The PDK used here is ASAP7 with modified .lib files: the timing, capacitance and power values were changed, while the .lef, .gds and wire RC files are unchanged. All results below are for the modified .lib, and differ from what the original PDK gives.

===== config.mk =====
export PLATFORM = asap7
export DESIGN_NAME = count_capture_fifo
export DESIGN_NICKNAME = d
export VERILOG_FILES = /design/src/rtl/count_pkg.sv /design/src/rtl/capture_fifo_core.sv /design/src/rtl/count_capture_fifo.sv
export SDC_FILE = /design/constraint.sdc
export NUM_CORES = 1
export LEC_CHECK = 0
export ABC_AREA = 1
export BUFFER_PORTS_ARGS = -buffer_cell BUFx4_ASAP7_75t_R
export CAP_MARGIN = 20
export CELL_PAD_IN_SITES_DETAIL_PLACEMENT = 0
export CELL_PAD_IN_SITES_GLOBAL_PLACEMENT = 1
export CORE_ASPECT_RATIO = 2
export CORE_MARGIN = 0.5
export CORE_UTILIZATION = 45
export CORNER = TC
export CTS_CLUSTER_SIZE = 24
export DETAILED_ROUTE_END_ITERATION = 8
export PLACE_DENSITY = 0.9
export SKIP_CTS_REPAIR_TIMING = 1
export SLEW_MARGIN = 20
export SYNTH_ARGS = -nofsm -noshare
export SYNTH_HDL_FRONTEND = slang
export SYNTH_SLANG_ARGS = --single-unit
export TC_NLDM_LIB_FILES = /design/modified/asap7sc7p5t_AO_RVT_TT_nldm_211120.lib /design/modified/asap7sc7p5t_INVBUF_RVT_TT_nldm_220122.lib /design/modified/asap7sc7p5t_OA_RVT_TT_nldm_211120.lib /design/modified/asap7sc7p5t_SIMPLE_RVT_TT_nldm_211120.lib /design/modified/asap7sc7p5t_SEQ_RVT_TT_nldm_220123.lib

===== constraint.sdc =====
# times in ps, capacitances in fF
create_clock -name clk -period 461 [get_ports clk]
set_input_delay 46.1 -clock clk [delete_from_list [all_inputs] [get_ports clk]]
set_output_delay 46.1 -clock clk [all_outputs]
set_load 1 [all_outputs]

===== src/rtl/count_pkg.sv =====
// rtl/count_pkg.sv - shared constants for the counter capture FIFO
package count_pkg;

    localparam int CNT_W_DEFAULT     = 4;
    localparam int CAP_DEPTH_DEFAULT = 4;

    // Position of the wrap tag inside a stored entry: the bit just above the count.
    function automatic int tag_bit(input int width);
        return width;
    endfunction

    // Occupancy counter width: enough to hold the value DEPTH itself.
    function automatic int level_width(input int depth);
        return $clog2(depth) + 1;
    endfunction

endpackage


===== src/rtl/capture_fifo_core.sv =====
// rtl/capture_fifo_core.sv - FIFO storage, pointers, occupancy and valid/ready head port
module capture_fifo_core
    import count_pkg::*;
#(
    parameter int DW    = CNT_W_DEFAULT + 1,
    parameter int DEPTH = CAP_DEPTH_DEFAULT
) (
    input  logic                          clk,
    input  logic                          rstn,
    input  logic                          push_i,
    input  logic [DW-1:0]                 wr_data_i,
    input  logic                          pop_ready_i,
    output logic [DW-1:0]                 out_data_o,
    output logic                          out_valid_o,
    output logic [level_width(DEPTH)-1:0] level_o,
    output logic                          full_o,
    output logic                          empty_o
);

    localparam int PTR_W = $clog2(DEPTH);
    localparam int LVL_W = level_width(DEPTH);

    logic [DW-1:0]    mem_q [DEPTH];
    logic [PTR_W-1:0] wr_ptr_q, wr_ptr_d;
    logic [PTR_W-1:0] rd_ptr_q, rd_ptr_d;
    logic [LVL_W-1:0] level_q, level_d;
    logic             pop;

    // A pop only happens when there is a head to hand over.
    assign pop = pop_ready_i & (level_q != '0);

    // Pointer and occupancy next state; pointers wrap naturally at DEPTH (power of two).
    always_comb begin
        wr_ptr_d = wr_ptr_q;
        rd_ptr_d = rd_ptr_q;
        level_d  = level_q;
        if (push_i) begin
            wr_ptr_d = wr_ptr_q + PTR_W'(1);
        end
        if (pop) begin
            rd_ptr_d = rd_ptr_q + PTR_W'(1);
        end
        case ({push_i, pop})
            2'b10:   level_d = level_q + LVL_W'(1);
            2'b01:   level_d = level_q - LVL_W'(1);
            default: level_d = level_q;
        endcase
    end

    // Control state clears asynchronously; stored entries are left as-is.
    always_ff @(posedge clk or negedge rstn) begin
        if (!rstn) begin
            wr_ptr_q <= '0;
            rd_ptr_q <= '0;
            level_q  <= '0;
        end else begin
            wr_ptr_q <= wr_ptr_d;
            rd_ptr_q <= rd_ptr_d;
            level_q  <= level_d;
        end
    end

    // Entry storage; when full with a same-cycle pop the write lands in the slot being vacated.
    always_ff @(posedge clk) begin
        if (push_i) begin
            mem_q[wr_ptr_q] <= wr_data_i;
        end
    end

    assign out_valid_o = (level_q != '0);
    assign out_data_o  = out_valid_o ? mem_q[rd_ptr_q] : '0;
    assign level_o     = level_q;
    assign full_o      = (level_q == LVL_W'(DEPTH));
    assign empty_o     = (level_q == '0);

endmodule


===== src/rtl/count_capture_fifo.sv =====
// rtl/count_capture_fifo.sv - samples a free-running counter with wrap tag into a small FIFO
module count_capture_fifo
    import count_pkg::*;
#(
    parameter int WIDTH = CNT_W_DEFAULT,
    parameter int DEPTH = CAP_DEPTH_DEFAULT
) (
    input  logic                      clk,
    input  logic                      rstn,
    input  logic [WIDTH-1:0]          cnt_in,
    input  logic                      capture,
    output logic [WIDTH:0]            out_data,
    output logic                      out_valid,
    input  logic                      out_ready,
    output logic [$clog2(DEPTH):0]    level,
    output logic                      full,
    output logic                      empty,
    output logic                      overflow,
    input  logic                      ovf_clr,
    output logic                      wrap
);

    localparam int TAG_BIT = tag_bit(WIDTH);

    logic [WIDTH-1:0] prev_cnt_q;
    logic             wrap_q, wrap_d;
    logic             wrap_pend_q, wrap_pend_d;
    logic             overflow_q, overflow_d;
    logic             wrap_now;
    logic             pop;
    logic             push;
    logic             drop;
    logic [WIDTH:0]   entry;

    // Wrap is the all-ones to zero transition between consecutive samples.
    assign wrap_now = (prev_cnt_q == {WIDTH{1'b1}}) && (cnt_in == '0);

    // A full FIFO still accepts a capture when the head leaves in the same cycle.
    assign pop  = out_valid & out_ready;
    assign push = capture & (~full | pop);
    assign drop = capture & ~push;

    // Entry: tag carries any wrap seen since the last accepted capture, including this cycle.
    always_comb begin
        entry                 = '0;
        entry[WIDTH-1:0]      = cnt_in;
        entry[TAG_BIT]        = wrap_pend_q | wrap_now;
    end

    // Pending wrap, sticky overflow and the delayed wrap pulse.
    always_comb begin
        wrap_d      = wrap_now;
        wrap_pend_d = wrap_pend_q;
        overflow_d  = overflow_q;
        if (push) begin
            wrap_pend_d = 1'b0;
        end else if (wrap_now) begin
            wrap_pend_d = 1'b1;
        end
        if (drop) begin
            overflow_d = 1'b1;
        end else if (ovf_clr) begin
            overflow_d = 1'b0;
        end
    end

    // Top-level state registers with asynchronous clear.
    always_ff @(posedge clk or negedge rstn) begin
        if (!rstn) begin
            prev_cnt_q  <= '0;
            wrap_q      <= 1'b0;
            wrap_pend_q <= 1'b0;
            overflow_q  <= 1'b0;
        end else begin
            prev_cnt_q  <= cnt_in;
            wrap_q      <= wrap_d;
            wrap_pend_q <= wrap_pend_d;
            overflow_q  <= overflow_d;
        end
    end

    capture_fifo_core #(
        .DW    (WIDTH + 1),
        .DEPTH (DEPTH)
    ) u_core (
        .clk         (clk),
        .rstn        (rstn),
        .push_i      (push),
        .wr_data_i   (entry),
        .pop_ready_i (out_ready),
        .out_data_o  (out_data),
        .out_valid_o (out_valid),
        .level_o     (level),
        .full_o      (full),
        .empty_o     (empty)
    );

    assign overflow = overflow_q;
    assign wrap     = wrap_q;

endmodule


===== asap7_excerpts/config.mk =====
# From asap7/config.mk (excerpt)
# The design's config.mk overrides what is set with ?=.
export DONT_USE_CELLS          = *x1p*_ASAP7* *xp*_ASAP7*
export DONT_USE_CELLS          += SDF* ICG*
export IO_PLACER_H             ?= M4
export IO_PLACER_V             ?= M5
export PLACE_DENSITY ?= 0.60
export MIN_ROUTING_LAYER       ?= M2
export MIN_CLK_ROUTING_LAYER   ?= M4
export MAX_ROUTING_LAYER       ?= M7

===== asap7_excerpts/tech.lef =====
# From asap7/lef/asap7_tech_1x_201209.lef (excerpt)
LAYER M1
  TYPE ROUTING ;
  DIRECTION VERTICAL ;
  PITCH 0.036 ;
  WIDTH 0.018 ;
END M1
LAYER M2
  TYPE ROUTING ;
  DIRECTION HORIZONTAL ;
  WIDTH 0.018 ;
  PITCH 0.045 0.036 ;
END M2
LAYER M3
  TYPE ROUTING ;
  DIRECTION VERTICAL ;
  PITCH 0.036 ;
  WIDTH 0.018 ;
END M3
LAYER M4
  TYPE ROUTING ;
  DIRECTION HORIZONTAL ;
  PITCH 0.048 ;
  WIDTH 0.024 ;
END M4
LAYER M5
  TYPE ROUTING ;
  DIRECTION VERTICAL ;
  PITCH 0.048 ;
  WIDTH 0.024 ;
END M5
LAYER M6
  TYPE ROUTING ;
  DIRECTION HORIZONTAL ;
  PITCH 0.064 ;
  WIDTH 0.032 ;
END M6
LAYER M7
  TYPE ROUTING ;
  DIRECTION VERTICAL ;
  PITCH 0.064 ;
  WIDTH 0.032 ;
  TYPE ROUTING ;
  DIRECTION VERTICAL ;
END M7
# From asap7/lef/asap7sc7p5t_28_R_1x_220121a.lef (excerpt)
SITE asap7sc7p5t
  CLASS CORE ;
  SIZE 0.054 BY 0.270 ;
END asap7sc7p5t

===== asap7_excerpts/setRC.tcl =====
# From asap7/setRC.tcl (excerpt)
# Resistance in kohm and capacitance in fF, per um of wire. Final timing uses extracted values instead.
set_layer_rc -layer M2 -resistance 4.62311E-02 -capacitance 1.84542E-01
set_layer_rc -layer M3 -resistance 3.63251E-02 -capacitance 1.53955E-01
set_layer_rc -layer M4 -resistance 2.03083E-02 -capacitance 1.89434E-01
set_layer_rc -layer M5 -resistance 1.93005E-02 -capacitance 1.71593E-01
set_layer_rc -layer M6 -resistance 1.18619E-02 -capacitance 1.76146E-01
set_layer_rc -layer M7 -resistance 1.25311E-02 -capacitance 1.47030E-01
set_wire_rc -signal -resistance 3.23151E-02 -capacitance 1.73323E-01
set_wire_rc -clock -resistance 5.13971E-02 -capacitance 1.44549E-01

===== asap7_excerpts/modified/cells.lib =====
/* modified .lib: these are not the original PDK's values */
/* Excerpt of the modified library that the flow read. Cells: for some kinds of gate, the type with
   the most total area after synthesis of the first run. Some cells of the worst setup path after
   synthesis of the first run are included. Delay tables are given for some arcs of that path, cut
   to the rows and columns near its slews and loads. The other tables are samples, cut to their
   first index points. Units and nominal conditions, the same in each file, are given once. Other
   cells, attributes and tables are omitted. */
/* /design/modified/asap7sc7p5t_AO_RVT_TT_nldm_211120.lib (modified) */
library (asap7sc7p5t_AO_RVT_TT_nldm_211120) {
  delay_model : table_lookup;
  capacitive_load_unit (1,ff);
  leakage_power_unit : "1pW";
  time_unit : "1ps";
  voltage_unit : "1V";
  nom_voltage : 0.7;
  lu_table_template (delay_template_7x7_x1) {
    variable_1 : input_net_transition;
    variable_2 : total_output_net_capacitance;
  }
  cell (AO21x1_ASAP7_75t_R) {
    area : 0.08748;
    leakage_power () {
      value : 158.946;
    }
    pin (Y) {
      direction : output;
      function : "(A1 * A2) + (B)";
      max_capacitance : 46.08;
      timing () {
        related_pin : "A1";
        timing_sense : positive_unate;
        timing_type : combinational;
        cell_rise (delay_template_7x7_x1) {
          index_1 ("5, 10");
          index_2 ("0.72, 1.44");
          values ( \
            "27.0939, 32.4117", \
            "28.8942, 34.2094" \
          );
        }
      }
    }
    pin (A1) {
      direction : input;
      capacitance : 0.789555;
    }
    pin (A2) {
      direction : input;
      capacitance : 0.809428;
    }
    pin (B) {
      direction : input;
      capacitance : 0.810447;
    }
  }
}
/* /design/modified/asap7sc7p5t_INVBUF_RVT_TT_nldm_220122.lib (modified) */
library (asap7sc7p5t_INVBUF_RVT_TT_nldm_211120) {
  lu_table_template (delay_template_7x7_x1) {
    variable_1 : input_net_transition;
    variable_2 : total_output_net_capacitance;
  }
  power_lut_template (power_template_7x7_x1) {
    variable_1 : input_transition_time;
    variable_2 : total_output_net_capacitance;
  }
  cell (BUFx12f_ASAP7_75t_R) {
    area : 0.26244;
    leakage_power () {
      value : 1137.78;
    }
    pin (Y) {
      direction : output;
      function : "A";
      max_capacitance : 368.64;
      timing () {
        related_pin : "A";
        timing_sense : positive_unate;
        timing_type : combinational;
        cell_rise (delay_template_7x7_x1) {
          index_1 ("20, 40");
          index_2 ("5.76, 11.52, 23.04");
          values ( \
            "22.0115, 24.8167, 29.7268", \
            "27.3176, 30.1956, 35.205" \
          );
        }
      }
    }
    pin (A) {
      direction : input;
      capacitance : 2.48345;
    }
  }
  cell (INVx1_ASAP7_75t_R) {
    area : 0.04374;
    leakage_power () {
      value : 78.7846;
    }
    pin (Y) {
      direction : output;
      function : "!A";
      max_capacitance : 46.08;
      timing () {
        related_pin : "A";
        timing_sense : negative_unate;
        timing_type : combinational;
        cell_rise (delay_template_7x7_x1) {
          index_1 ("5, 10, 20");
          index_2 ("0.72, 1.44");
          values ( \
            "9.4628, 13.4825", \
            "11.9181, 15.9138", \
            "15.8827, 20.918" \
          );
        }
      }
      internal_power () {
        related_pin : "A";
        rise_power (power_template_7x7_x1) {
          index_1 ("5, 10, 20");
          index_2 ("0.72, 1.44, 2.88");
          values ( \
            "0.0790244, 0.0810921, 0.0824889", \
            "0.075554, 0.0775047, 0.0781021", \
            "0.0743372, 0.0755703, 0.0780215" \
          );
        }
      }
    }
    pin (A) {
      direction : input;
      capacitance : 0.818305;
    }
  }
}
/* /design/modified/asap7sc7p5t_OA_RVT_TT_nldm_211120.lib (modified) */
library (asap7sc7p5t_OA_RVT_TT_nldm_211120) {
  lu_table_template (delay_template_7x7_x1) {
    variable_1 : input_net_transition;
    variable_2 : total_output_net_capacitance;
  }
  power_lut_template (power_template_7x7_x1) {
    variable_1 : input_transition_time;
    variable_2 : total_output_net_capacitance;
  }
  cell (OA21x2_ASAP7_75t_R) {
    area : 0.10206;
    leakage_power () {
      value : 373.426;
    }
    pin (Y) {
      direction : output;
      function : "(A1 * B) + (A2 * B)";
      max_capacitance : 92.16;
      internal_power () {
        related_pin : "B";
        when : "(!A1 * A2)";
        rise_power (power_template_7x7_x1) {
          index_1 ("5, 10");
          index_2 ("1.44, 2.88");
          values ( \
            "0.145887, 0.152937", \
            "0.142777, 0.149614" \
          );
        }
      }
    }
    pin (A1) {
      direction : input;
      capacitance : 0.787651;
    }
    pin (A2) {
      direction : input;
      capacitance : 0.830545;
    }
    pin (B) {
      direction : input;
      capacitance : 0.813169;
    }
  }
  cell (OA31x2_ASAP7_75t_R) {
    area : 0.2187;
    pin (Y) {
      direction : output;
      function : "(A1 * B1) + (A2 * B1) + (A3 * B1)";
      max_capacitance : 92.16;
      timing () {
        related_pin : "A2";
        timing_sense : positive_unate;
        timing_type : combinational;
        cell_rise (delay_template_7x7_x1) {
          index_1 ("20, 40, 80, 160");
          index_2 ("1.44, 2.88, 5.76");
          values ( \
            "30.7855, 34.7597, 41.4909", \
            "37.0022, 40.9678, 47.7104", \
            "46.4446, 50.5537, 57.4128", \
            "59.6706, 63.9067, 71.0427" \
          );
        }
      }
    }
    pin (A1) {
      direction : input;
      capacitance : 1.25209;
    }
    pin (A2) {
      direction : input;
      capacitance : 1.25857;
    }
    pin (A3) {
      direction : input;
      capacitance : 1.51037;
    }
    pin (B1) {
      direction : input;
      capacitance : 0.712556;
    }
  }
}
/* /design/modified/asap7sc7p5t_SIMPLE_RVT_TT_nldm_211120.lib (modified) */
library (asap7sc7p5t_SIMPLE_RVT_TT_nldm_211120) {
  lu_table_template (delay_template_7x7_x1) {
    variable_1 : input_net_transition;
    variable_2 : total_output_net_capacitance;
  }
  cell (AND3x4_ASAP7_75t_R) {
    area : 0.20412;
    leakage_power () {
      value : 522.15;
    }
    pin (Y) {
      direction : output;
      function : "(A * B * C)";
      max_capacitance : 184.32;
      timing () {
        related_pin : "A";
        timing_sense : positive_unate;
        timing_type : combinational;
        cell_rise (delay_template_7x7_x1) {
          index_1 ("10, 20");
          index_2 ("2.88, 5.76");
          values ( \
            "44.4814, 51.2337", \
            "49.2822, 56.2612" \
          );
        }
      }
    }
    pin (A) {
      direction : input;
      capacitance : 0.984962;
    }
    pin (B) {
      direction : input;
      capacitance : 0.943315;
    }
    pin (C) {
      direction : input;
      capacitance : 0.974943;
    }
  }
  cell (NAND2x1_ASAP7_75t_R) {
    area : 0.08748;
    leakage_power () {
      value : 139.59;
    }
    pin (Y) {
      direction : output;
      function : "(!A) + (!B)";
      max_capacitance : 46.08;
      timing () {
        related_pin : "B";
        timing_sense : negative_unate;
        timing_type : combinational;
        cell_fall (delay_template_7x7_x1) {
          index_1 ("10, 20");
          index_2 ("1.44, 2.88");
          values ( \
            "12.5349, 17.5857", \
            "15.9927, 21.6498" \
          );
        }
      }
    }
    pin (A) {
      direction : input;
      capacitance : 1.31694;
    }
    pin (B) {
      direction : input;
      capacitance : 1.31714;
    }
  }
  cell (NAND2x2_ASAP7_75t_R) {
    area : 0.1458;
    pin (Y) {
      direction : output;
      function : "(!A) + (!B)";
      max_capacitance : 92.16;
      timing () {
        related_pin : "A";
        timing_sense : negative_unate;
        timing_type : combinational;
        cell_rise (delay_template_7x7_x1) {
          index_1 ("40, 80");
          index_2 ("5.76, 11.52, 23.04");
          values ( \
            "39.145, 53.3369, 80.963", \
            "53.4925, 71.1471, 99.7071" \
          );
        }
      }
    }
    pin (A) {
      direction : input;
      capacitance : 2.55633;
    }
    pin (B) {
      direction : input;
      capacitance : 2.71256;
    }
  }
  cell (NOR2x1_ASAP7_75t_R) {
    area : 0.08748;
    leakage_power () {
      value : 91.9103;
    }
    pin (Y) {
      direction : output;
      function : "(!A * !B)";
      max_capacitance : 46.08;
      timing () {
        related_pin : "A";
        timing_sense : negative_unate;
        timing_type : combinational;
        cell_rise (delay_template_7x7_x1) {
          index_1 ("5, 10, 20");
          index_2 ("0.72, 1.44");
          values ( \
            "16.1433, 21.0234", \
            "18.7586, 23.6773", \
            "22.9111, 28.3842" \
          );
        }
      }
    }
    pin (A) {
      direction : input;
      capacitance : 1.4019;
    }
    pin (B) {
      direction : input;
      capacitance : 1.42405;
    }
  }
  cell (OR3x1_ASAP7_75t_R) {
    area : 0.08748;
    leakage_power () {
      value : 191.646;
    }
    pin (Y) {
      direction : output;
      function : "(A) + (B) + (C)";
      max_capacitance : 46.08;
      timing () {
        related_pin : "A";
        timing_sense : positive_unate;
        timing_type : combinational;
        cell_rise (delay_template_7x7_x1) {
          index_1 ("5, 10");
          index_2 ("0.72, 1.44");
          values ( \
            "19.691, 24.2202", \
            "22.171, 26.6917" \
          );
        }
      }
    }
    pin (A) {
      direction : input;
      capacitance : 0.66249;
    }
    pin (B) {
      direction : input;
      capacitance : 0.619429;
    }
    pin (C) {
      direction : input;
      capacitance : 0.61975;
    }
  }
  cell (TIEHIx1_ASAP7_75t_R) {
    area : 0.04374;
    leakage_power () {
      value : 1.09604;
    }
    pin (H) {
      direction : output;
      function : "1";
    }
  }
  cell (XOR2x2_ASAP7_75t_R) {
    area : 0.16038;
    leakage_power () {
      value : 346.978;
    }
    pin (Y) {
      direction : output;
      function : "(A * !B) + (!A * B)";
      max_capacitance : 92.16;
      timing () {
        related_pin : "A";
        timing_sense : positive_unate;
        timing_type : combinational;
        when : "!B";
        cell_rise (delay_template_7x7_x1) {
          index_1 ("5, 10");
          index_2 ("1.44, 2.88");
          values ( \
            "41.2112, 48.2005", \
            "43.3694, 50.3538" \
          );
        }
      }
    }
    pin (A) {
      direction : input;
      capacitance : 0.994504;
    }
    pin (B) {
      direction : input;
      capacitance : 1.04979;
    }
  }
}
/* /design/modified/asap7sc7p5t_SEQ_RVT_TT_nldm_220123.lib (modified) */
library (asap7sc7p5t_SEQ_RVT_TT_nldm_220123) {
  lu_table_template (delay_template_7x7) {
    variable_1 : input_net_transition;
    variable_2 : total_output_net_capacitance;
  }
  power_lut_template (passive_power_template_7x1) {
    variable_1 : input_transition_time;
  }
  cell (DFFASRHQNx1_ASAP7_75t_R) {
    area : 0.37908;
    pin (QN) {
      direction : output;
      function : "IQN";
      max_capacitance : 46.08;
      timing () {
        related_pin : "CLK";
        timing_sense : non_unate;
        timing_type : rising_edge;
        cell_fall (delay_template_7x7) {
          index_1 ("5, 10");
          index_2 ("2.88, 5.76, 11.52");
          values ( \
            "71.9212, 86.2905, 109.418", \
            "73.7716, 88.1407, 111.274" \
          );
        }
      }
    }
    pin (CLK) {
      direction : input;
      capacitance : 0.472157;
    }
    pin (D) {
      direction : input;
      capacitance : 0.572913;
    }
    pin (RESETN) {
      direction : input;
      capacitance : 0.754586;
    }
    pin (SETN) {
      direction : input;
      capacitance : 1.10104;
    }
    ff (IQN,IQNN) {
      clear : "!SETN";
      clocked_on : "CLK";
      next_state : "!D";
      preset : "!RESETN";
    }
  }
  cell (DFFHQNx1_ASAP7_75t_R) {
    area : 0.2916;
    leakage_power () {
      value : 468.663;
    }
    pin (QN) {
      direction : output;
      function : "IQN";
      max_capacitance : 46.08;
    }
    pin (CLK) {
      direction : input;
      capacitance : 0.484231;
      internal_power () {
        when : "(!D * !QN)";
        fall_power (passive_power_template_7x1) {
          index_1 ("5, 10, 20");
          values ( \
            "0.533668, 0.530477, 0.524991" \
          );
        }
      }
    }
    pin (D) {
      direction : input;
      capacitance : 0.569998;
    }
    ff (IQN,IQNN) {
      clocked_on : "CLK";
      next_state : "!D";
    }
  }
}

(results with the modified .lib)
# == Word level (Yosys, flattened, before mapping) ==
# Memory sizes are Yosys's and may differ from the RTL's.
# Index checks and enable logic that the tools add are counted.
# word_totals
ff_bits,14
mem_bits_rw,20
out_inout_bits,13
mem_count,1
# classes
add_sub_neg,4
eq_ne,4
muxes,8
bitwise_logic,7
n_reduce_logical,7
# mem_list
name,words,width,read_ports,rd_clocked_by_memory_dff,wr,line_no,source
u_core.mem_q,4,5,1,0,1,capture_fifo_core.sv:23,logic [DW-1:0] mem_q [DEPTH];
# ops
cell,n
2-to-1 mux 1 bit,6
case mux 3 bit (2 select lines),1
nonzero test 2 bit,3
2-to-1 mux 5 bit,1
"adder 2 x 1 -> 2 bit, second input constant",2
"equality test 4 bit, second input constant",1
zero test 4 bit,1
"adder 3 x 1 -> 3 bit, second input constant",1
bitwise AND 1 bit,3
"equality test 3 bit, second input constant",1
zero test 3 bit,1
nonzero test 3 bit,1
"subtractor 3 x 1 -> 3 bit, second input constant",1
"equality test 2 x 1 -> 1 bit, second input constant",1
"equality test 2 bit, second input constant",1
NOT 1 bit,2
bitwise OR 1 bit,2
logical AND 1 bit,1

# == Longest topological paths before layout ==
# Gate-level depths: netlist of the first run.
# depth
depth_word,7
mapped_depth,9
depth_no_buf,8

# == Cells and area by module ==
# Synthesis of the first run repeated with hierarchy kept, for this count alone.
# hier_totals
hier_cells,197
area_unflattened_um2,25.923
# by_module_without_submodules
mod,n_inst,cells_each,area_each_um2,seq_area_each_um2
capture_fifo_core,1,171,21.433,8.486
count_capture_fifo,1,26,4.491,2.654

# == Least setup slack after synthesis of the first run ==
# Ideal clock, no wire load.
# synth_path
kind,register to register
from,"reg u_core.level_q[1], in the netlist u_core.level_o[1]"
to,mem u_core.mem_q[0][1] (netlist bit)
setup_ps,23.1
arrival_time_ps,317.1
required_time_ps,437.9
setup_slack_ps,120.8
path_stages_with_launch,8
path_buffers,2
synth_period_minus_slack_ps,340.2
cell_sequence,DFFASRHQNx1 NAND2x2 OA31x2 BUFx12f AND3x4 BUFx12f NAND2x1 OAI21x1
# synth_via
elab_chain_len,6
elab_cells_between_ends,8
classes_between,1 x eq/ne; 2 x mux; 4 x bitwise; 1 x reduce/logical
# synth_lines
item,line_no,source
"start, declared",capture_fifo_core.sv:26,"logic [LVL_W-1:0] level_q, level_d;"
"start signal, assigned",capture_fifo_core.sv:59,level_q <= level_d;
nonzero test 3 bit or equality test 3 bit (tied branches),"capture_fifo_core.sv:70, capture_fifo_core.sv:73",
bitwise AND 1 bit or NOT 1 bit (tied branches),"count_capture_fifo.sv:39, count_capture_fifo.sv:40",
bitwise OR 1 bit (*),count_capture_fifo.sv:40,assign push = capture & (~full | pop);
bitwise AND 1 bit (*),count_capture_fifo.sv:40,
2-to-1 mux 1 bit (*),capture_fifo_core.sv:65,if (push_i) begin
2-to-1 mux 1 bit (implied by the code) (*),capture_fifo_core.sv:66,mem_q[wr_ptr_q] <= wr_data_i;
"end, declared",capture_fifo_core.sv:23,
# Every way passes the cells marked *; elsewhere a longest branch is shown, timed or not.

# == Worst setup path in the final report of the first run ==
# layout_path
from,"reg u_core.level_q[1], in the netlist u_core.level_o[1]"
to,out out_data[2]
# layout_via
elab_chain_len,2
# layout_lines
item,line_no,source
nonzero test 3 bit,capture_fifo_core.sv:70,assign out_valid_o = (level_q != '0);
2-to-1 mux 5 bit,capture_fifo_core.sv:71,assign out_data_o = out_valid_o ? mem_q[rd_ptr_q] : '0;
"end, declared",count_capture_fifo.sv:12,"output logic [WIDTH:0] out_data,"
# Every way passes these cells.

# == The excerpt's cells in the synthesized netlist of the first run ==
# synth_cells_by_type
cell,n,total_area_um2
DFFHQNx1,20,5.832
DFFASRHQNx1,14,5.307
OA21x2,40,4.082
INVx1,35,1.531
NAND2x1,13,1.137
OR3x1,11,0.962
XOR2x2,4,0.642
BUFx12f,2,0.525
AO21x1,5,0.437
NAND2x2,3,0.437
NOR2x1,5,0.437
OA31x2,1,0.219
AND3x4,1,0.204
TIEHIx1,1,0.044
other types (12),34,3.397
all cells,189,25.194

# == Cell delays on the worst setup path before layout of the first run ==
# Ideal clock, no wire load.
# synth_launch
kind,register to register
launch_clock_arrival_ps,0.0
# synth_arcs
cell,pins,edge_in_out,input_slew_ps,fanout,load_cap_fF,arc_delay_ps
DFFASRHQNx1,CLK->QN,rise->fall,0.0,4,6.23,86.3
NAND2x2,A->Y,fall->rise,63.5,7,7.88,53.5
OA31x2,A2->Y,rise->rise,63.5,3,5.37,52.5
BUFx12f,A->Y,rise->rise,30.8,10,10.42,27.2
AND3x4,A->Y,rise->rise,14.9,1,2.48,45.9
BUFx12f,A->Y,rise->rise,23.5,10,12.29,26.1
NAND2x1,B->Y,rise->fall,16.2,1,1.78,15.9
OAI21x1,B->Y,fall->rise,19.7,1,0.57,9.6
# synth_capture
arrival_time_ps,317.1
required_time_ps,437.9
setup_slack_ps,120.8

(results with the modified .lib)
==> impl_metrics.toml, run 1 <==
[drt]
avgRoutedWirePerCell_um = 1.25
m3_wirelength_um = 205
drt_drc_violations_left = 0
dr.first_iter.drc_count = 18
m2_length_um = 144
postRouteWirelength_um = 385
drt-pass1-iter-count = 3
via_count_normalized_by_instance_count = 5.18
m4RoutedLength_um = 26
vias = 1589
drtAntennaViolNets = 0

[synthesis]
ys_async_sr_fraction_pct = 41.2
netlist_area_um2 = 25.2
number_of_storage_elements_in_the_synthesis_netlist = 34
top_cell_type_by_total_area_after_synthesis = "DFFHQNx1_ASAP7_75t_R"
syn-instance-count = 189
synth.top_cells.by_area = "DFFHQNx1_ASAP7_75t_R 23%, DFFASRHQNx1_ASAP7_75t_R 21%, OA21x2_ASAP7_75t_R 16%"
synth-main-ff-cell = "DFFHQNx1_ASAP7_75t_R"
synth.distinct_cells = 26
yosys.cell_count.top_type = "OA21x2_ASAP7_75t_R"
share_of_the_synthesized_area_in_the_top_cell_type_pct = 23.1
yosysWarnings = 1
yosysSeqAreaShare_pct = 44.2
syn_area_per_cell_um2 = 0.133
synth.top_cells.by_count = "40 x OA21x2_ASAP7_75t_R, 35 x INVx1_ASAP7_75t_R, 20 x DFFHQNx1_ASAP7_75t_R"

[pwr]
pwr_density_cell_nw_per_um2 = 15200
report.power.total_mw = 0.461
p_leak_nw = 40.4
clkPwrFrac_pct = 11.5
p_sw_mw = 0.191
seq_power_share_pct = 35.1
p_int_mw = 0.270
switching_share_pct = 41.5
ir_worst_vdd_uv = 6180
comb_power_share_pct = 53.4

[timing]
fin_skew_ps = 4.96
setup_slack_ps = 38.8
hold_ws_ps = 16.3
slew_headroom_pct = 58.8
setup_viol_count_final = 0
final.setup.tns_ps = 0
post-route-period-util_pct = 91.6
rsz0062_at_grt = "false"
report.final.slew_viol_count = 0
finalHoldViolations = 0
maximum_clock_frequency_mhz = 2370
minimum_clock_period_after_layout_ps = 422
transition_time_at_the_pin_with_the_least_slew_margin_ps = 132

[layout]
fillers = 305
nets = 237
finalNonFillerCells = 307
multi_input_gate_area_um2 = 11.0
insertedDiodeCount = 0
final_util_pct = 54.9
finish.instance_area_um2 = 30.3
post_synthesis_to_final_layout_area_growth_pct = 20.2
post_route_cells_drive_above_1_share_pct = 41.5
seqCellArea_um2 = 11.1

[setup_path]
number_of_stages_on_the_worst_setup_path = 5
timing.setup.critical_path_class = "flip-flop to primary output"
critical_path_buf_inv_count = 2
timing.reg2reg.worst_path_depth = 6
critical_path.endpoint_type = "primary output"
top_delay_family_on_crit_path = "simple AND/OR/NAND/NOR gates"
crit_required_ps = 415
critical_path.startpoint_type = "flip-flop"
cp.arrival_ps = 376
crit_path_max_incr_delay_ps = 99
timing.critical_path.cells = "NAND2x2, INVx1, NAND2x1, OA21x2, BUFx4"
crit_fanout = 7
timing.critical_path.slowest_stage_cell = "DFFASRHQNx1_ASAP7_75t_R"

[clocking]
clock_tree.htree_level_count = 2
clock_tree.root_cell = "BUFx2_ASAP7_75t_R"
tritoncts_clock_tree = "done"
cts_buffers = 5
numClockSinks = 34
clk_path_buf_depth = 2
path_clk_slew_ps = 36
clk_latency_ps = 58

[global_route]
grt_util_all_layers_pct = 6.86
grt_first_pass_wirelength_um = 635
largest_net_degree_at_the_start_of_global_routing = 15
vias_in_the_first_global_route = 1448
gr-total-overflow = 0

[placement]
dpl_worst_slack_ps = 76.2
place.detailed.hpwl_um = 302
placed_cells_incl_taps = 293
buffer_ports.inserted = 21
place.gp.congestion = 0.503
dpl-instance-area_um2 = 29.1

[min_path]
hp-class = "input port to flip-flop"
worstHoldPathCells = 2

[job]
cap_viol_max_count = 0

[die]
top_level_ports = 22
initial_cell_density_of_the_core_pct = 45.7
floorplan.die.width_um = 6.29
core.rowCount = 39
die_area_um2 = 72.8
fp.coreArea_um2 = 55.2
die-height_um = 11.6

[status]
outcome = "finished clean"
[power by group through the flow]
stage	combinational, mW	clock, mW	sequential, mW
floorplan	0.214	0	0.153
CTS	0.247	0.0532	0.162
global route	0.258	0.0558	0.164
finish	0.246	0.0529	0.162
global placement	0.244	0	0.165
detailed placement	0.246	0	0.166
[routing by layer]
layer  vias to the layer above  part of all wire [%]  track usage (%)
M5                           0                   2.3             2.80
M3                          61                    53             14.2
M6                           0                     0                0
M7                           -                     0                0
M4                          12                   6.8             2.42
M2                         856                    37             14.1
M1                         660                     -                -
[final cells by class]
cell class                 count  share of cell area, %
tap                           78                   7.51
timing repair buffer          28                   8.81
clock buffer                   8                   2.36
sequential                    34                   36.8
inverter                      41                   6.26
multi-input combinational    104                   36.3
tie                           14                   2.02
[worst paths after layout]
path | to | startpoint | slack [ps]
setup / recovery | out_data[2] | u_core.level_o[1] | 39
hold / removal | prev_cnt_q[1] | cnt_in[1] | 16
setup reg to reg | u_core.mem_q[1][0] | u_core.level_o[1] | 73
hold reg to reg | u_core.mem_q[0][1] | u_core.mem_q[0][1] | 58
max in group asynchronous | u_core.level_o[2] | rstn | 410
min in group asynchronous | u_core.wr_ptr_q[0] | rstn | 25
[sequential cells by signal (all words and copies together), names as in the netlist]
signal and flops:
u_core.mem_q 20, prev_cnt_q 4, u_core.level_o 3, u_core.rd_ptr_q 2
u_core.wr_ptr_q 2, overflow 1, wrap 1, wrap_pend_q 1
[placed cells by master (no fill, tap or decap)]
cell type | netlist | final
OA21x2_ASAP7_75t_R | 40 | 40
BUFx4_ASAP7_75t_R | 0 | 21
OA211x2_ASAP7_75t_R | 2 | 2
BUFx2_ASAP7_75t_R | 4 | 11
INVx3_ASAP7_75t_R | 1 | 1
AO32x1_ASAP7_75t_R | 1 | 1
TIEHIx1_ASAP7_75t_R | 1 | 14
OR2x2_ASAP7_75t_R | 1 | 1
XOR2x1_ASAP7_75t_R | 1 | 1
BUFx4f_ASAP7_75t_R | 0 | 3
INVx2_ASAP7_75t_R | 5 | 5
NOR2x1_ASAP7_75t_R | 5 | 5
DFFASRHQNx1_ASAP7_75t_R | 14 | 14
AO21x1_ASAP7_75t_R | 5 | 5
XOR2x2_ASAP7_75t_R | 4 | 4
INVx1_ASAP7_75t_R | 35 | 35
OA31x2_ASAP7_75t_R | 1 | 1
OR3x1_ASAP7_75t_R | 11 | 11
DFFHQNx1_ASAP7_75t_R | 20 | 20
NAND2x2_ASAP7_75t_R | 3 | 3
AND2x2_ASAP7_75t_R | 1 | 1
NAND2x1_ASAP7_75t_R | 13 | 13
AND3x4_ASAP7_75t_R | 1 | 1
OAI21x1_ASAP7_75t_R | 13 | 13
OR4x1_ASAP7_75t_R | 2 | 2
BUFx3_ASAP7_75t_R | 2 | 1
[logic make-up after synthesis]
logic type      synth area share [%]
compound gates                  26.2
buf+inv                         12.0
simple gates                    14.1
flops                           44.2
xor+xnor                        3.24
other cells                    0.174
No activity file was read; power rests on OpenSTA's default activity.
==> inputs of run 2 (changes only) <==
- clock period: 461 -> 430 ps (I/O delays scaled with it)
(results with the modified .lib)
==> run 2 against run 1 <==
Die area stayed put. Non-clock buffer count is 2 higher. Core utilization is 0.37 points higher. Wire length is 3.9% higher. Register-to-register slack worse by 28 ps. Total power is 7.9% higher. Largest power group unchanged. Critical path depth stayed put. Sequential cell count stayed put. Via count is 0.82% lower. Clock power is 2% higher.
==> impl_metrics.toml, run 2 (synthesized netlist as in run 1, its figures left out) <==
[timing]
finalHoldViolations = 0
post-route-period-util_pct = 94.3
fin_skew_ps = 4.39
setup_viol_count_final = 0
report.final.slew_viol_count = 0
transition_time_at_the_pin_with_the_least_slew_margin_ps = 134
rsz0062_at_grt = "false"
slew_headroom_pct = 58.1
minimum_clock_period_after_layout_ps = 406
final.setup.tns_ps = 0
maximum_clock_frequency_mhz = 2460

[setup_path]
crit_path_max_incr_delay_ps = 98
timing.critical_path.cells = "NAND2x2, INVx1, NAND2x2, OA21x2, BUFx4"
cp.arrival_ps = 363
crit_required_ps = 387
timing.setup.critical_path_class = "flip-flop to primary output"
critical-path-top-cell-by-count = "NAND2x2_ASAP7_75t_R"
crit_fanout = 7
critical_path.startpoint_type = "flip-flop"
critical_path.endpoint_type = "primary output"
timing.critical_path.slowest_stage_cell = "DFFASRHQNx1_ASAP7_75t_R"

[layout]
finish.instance_area_um2 = 30.5
seqCellArea_um2 = 11.1
layout_commonest_cell = "OA21x2_ASAP7_75t_R"
largest_reg_by_ff_count = "u_core.mem_q"
nets = 239
post_synthesis_to_final_layout_area_growth_pct = 21.0
post_route_cells_drive_above_1_share_pct = 42.0
final_cell_mix = "40 x OA21x2_ASAP7_75t_R, 36 x INVx1_ASAP7_75t_R, 21 x BUFx4_ASAP7_75t_R"
fillers = 307
multi_input_gate_area_um2 = 11.0
largest_register_ffs = 20
final_util_pct = 55.3
insertedDiodeCount = 0

[clocking]
clk_path_buf_depth = 2
numClockSinks = 34
cts_buffers = 5
clock_tree.root_cell = "BUFx2_ASAP7_75t_R"
tritoncts_clock_tree = "done"
clk_latency_ps = 56
path_clk_slew_ps = 31
clock_tree.htree_level_count = 2

[placement]
place.gp.congestion = 0.510
place.detailed.hpwl_um = 317
buffer_ports.inserted = 21
dpl-instance-area_um2 = 29.3

[job]
cap_viol_max_count = 0

[global_route]
grt_util_all_layers_pct = 7.19
gr-total-overflow = 0
grt_first_pass_wirelength_um = 678
largest_net_degree_at_the_start_of_global_routing = 15
vias_in_the_first_global_route = 1565

[die]
initial_cell_density_of_the_core_pct = 45.7
fp.coreArea_um2 = 55.2
die_area_um2 = 72.8
top_level_ports = 22
core.rowCount = 39
die-height_um = 11.6
floorplan.die.width_um = 6.29

[status]
outcome = "finished clean"

[drt]
drt-pass1-iter-count = 3
avgRoutedWirePerCell_um = 1.29
postRouteWirelength_um = 400
dr.first_iter.drc_count = 50
via_count_normalized_by_instance_count = 5.10
drtAntennaViolNets = 0
drt_drc_violations_left = 0
vias = 1576

[pwr]
p_leak_nw = 40.8
ir_worst_vdd_uv = 7130
pwr_density_cell_nw_per_um2 = 16300

[min_path]
hp-class = "input port to flip-flop"
==> run 2: cell types whose count changed in the layout (fill, tap and decap cells not counted) <==
cell / delta
BUFx4f_ASAP7_75t_R: -3
BUFx3_ASAP7_75t_R: +2
BUFx10_ASAP7_75t_R: +1
BUFx2_ASAP7_75t_R: +1
INVx1_ASAP7_75t_R: +1
NAND2x1_ASAP7_75t_R: -1
NAND2x2_ASAP7_75t_R: +1
==> run 2: final cells by class <==
cell class | count | share of cell area, %
clock buffer | 7 | 2.10
tie | 14 | 2.01
timing repair buffer | 30 | 9.33
clock inverter | 1 | 0.143
inverter | 41 | 6.22
tap | 78 | 7.46
sequential | 34 | 36.5
multi-input combinational | 104 | 36.2
==> run 2: where the power goes <==
group	total [mW]	switching (mW)	internal (mW)
sequential	0.171	0.0315	0.139
clock	0.0541	0.0296	0.0245
combinational	0.273	0.145	0.128
==> run 2: worst paths after layout <==
kind	from	to	slack, ps	cells after the start
max in group asynchronous	rstn	u_core.level_o[0]	379	3
worst max-delay path	u_core.level_o[1]	out_data[2]	24	5
min in group asynchronous	rstn	overflow	26	3
worst min register to register	u_core.mem_q[0][1]	u_core.mem_q[0][1]	58	1
worst max register to register	u_core.level_o[1]	u_core.mem_q[3][0]	45	6
worst min-delay path	cnt_in[2]	prev_cnt_q[2]	18	2
==> run 2: metrics by stage <==
stage | instances | hold WS, ps | total power [mW] | setup slack, ps
floorplan | 202 | 20.4 | 0.394 | 89.8
global placement | 295 | 49.9 | 0.443 | 53.7
detailed placement | 295 | 49.5 | 0.446 | 48.3
CTS | 303 | -19.1 | 0.498 | 13.3
global route | 309 | 12.4 | 0.518 | 7.72
finish | 309 | 17.7 | 0.498 | 24.3
==> run 2: worst max-delay path: cells and delay by family, from the launching register on <==
kind | cells | cell delay (ps)
flip-flops | 1 | 98
buffers and inverters | 2 | 75
AND/OR/NAND/NOR | 2 | 101
AO/OA/AOI/OAI | 1 | 32
==> run 2: routing by layer <==
layer  routed length, µm  up-vias  share of wire, %  GRT usage (%)
M7                     0        -                 0              0
M4                    25       14               6.3           2.48
M6                     0        0                 0              0
M5                    10        0               2.5           2.46
M3                   215       68                54           14.8
M2                   148      829                37           15.3
M1                     -      665                 -              -
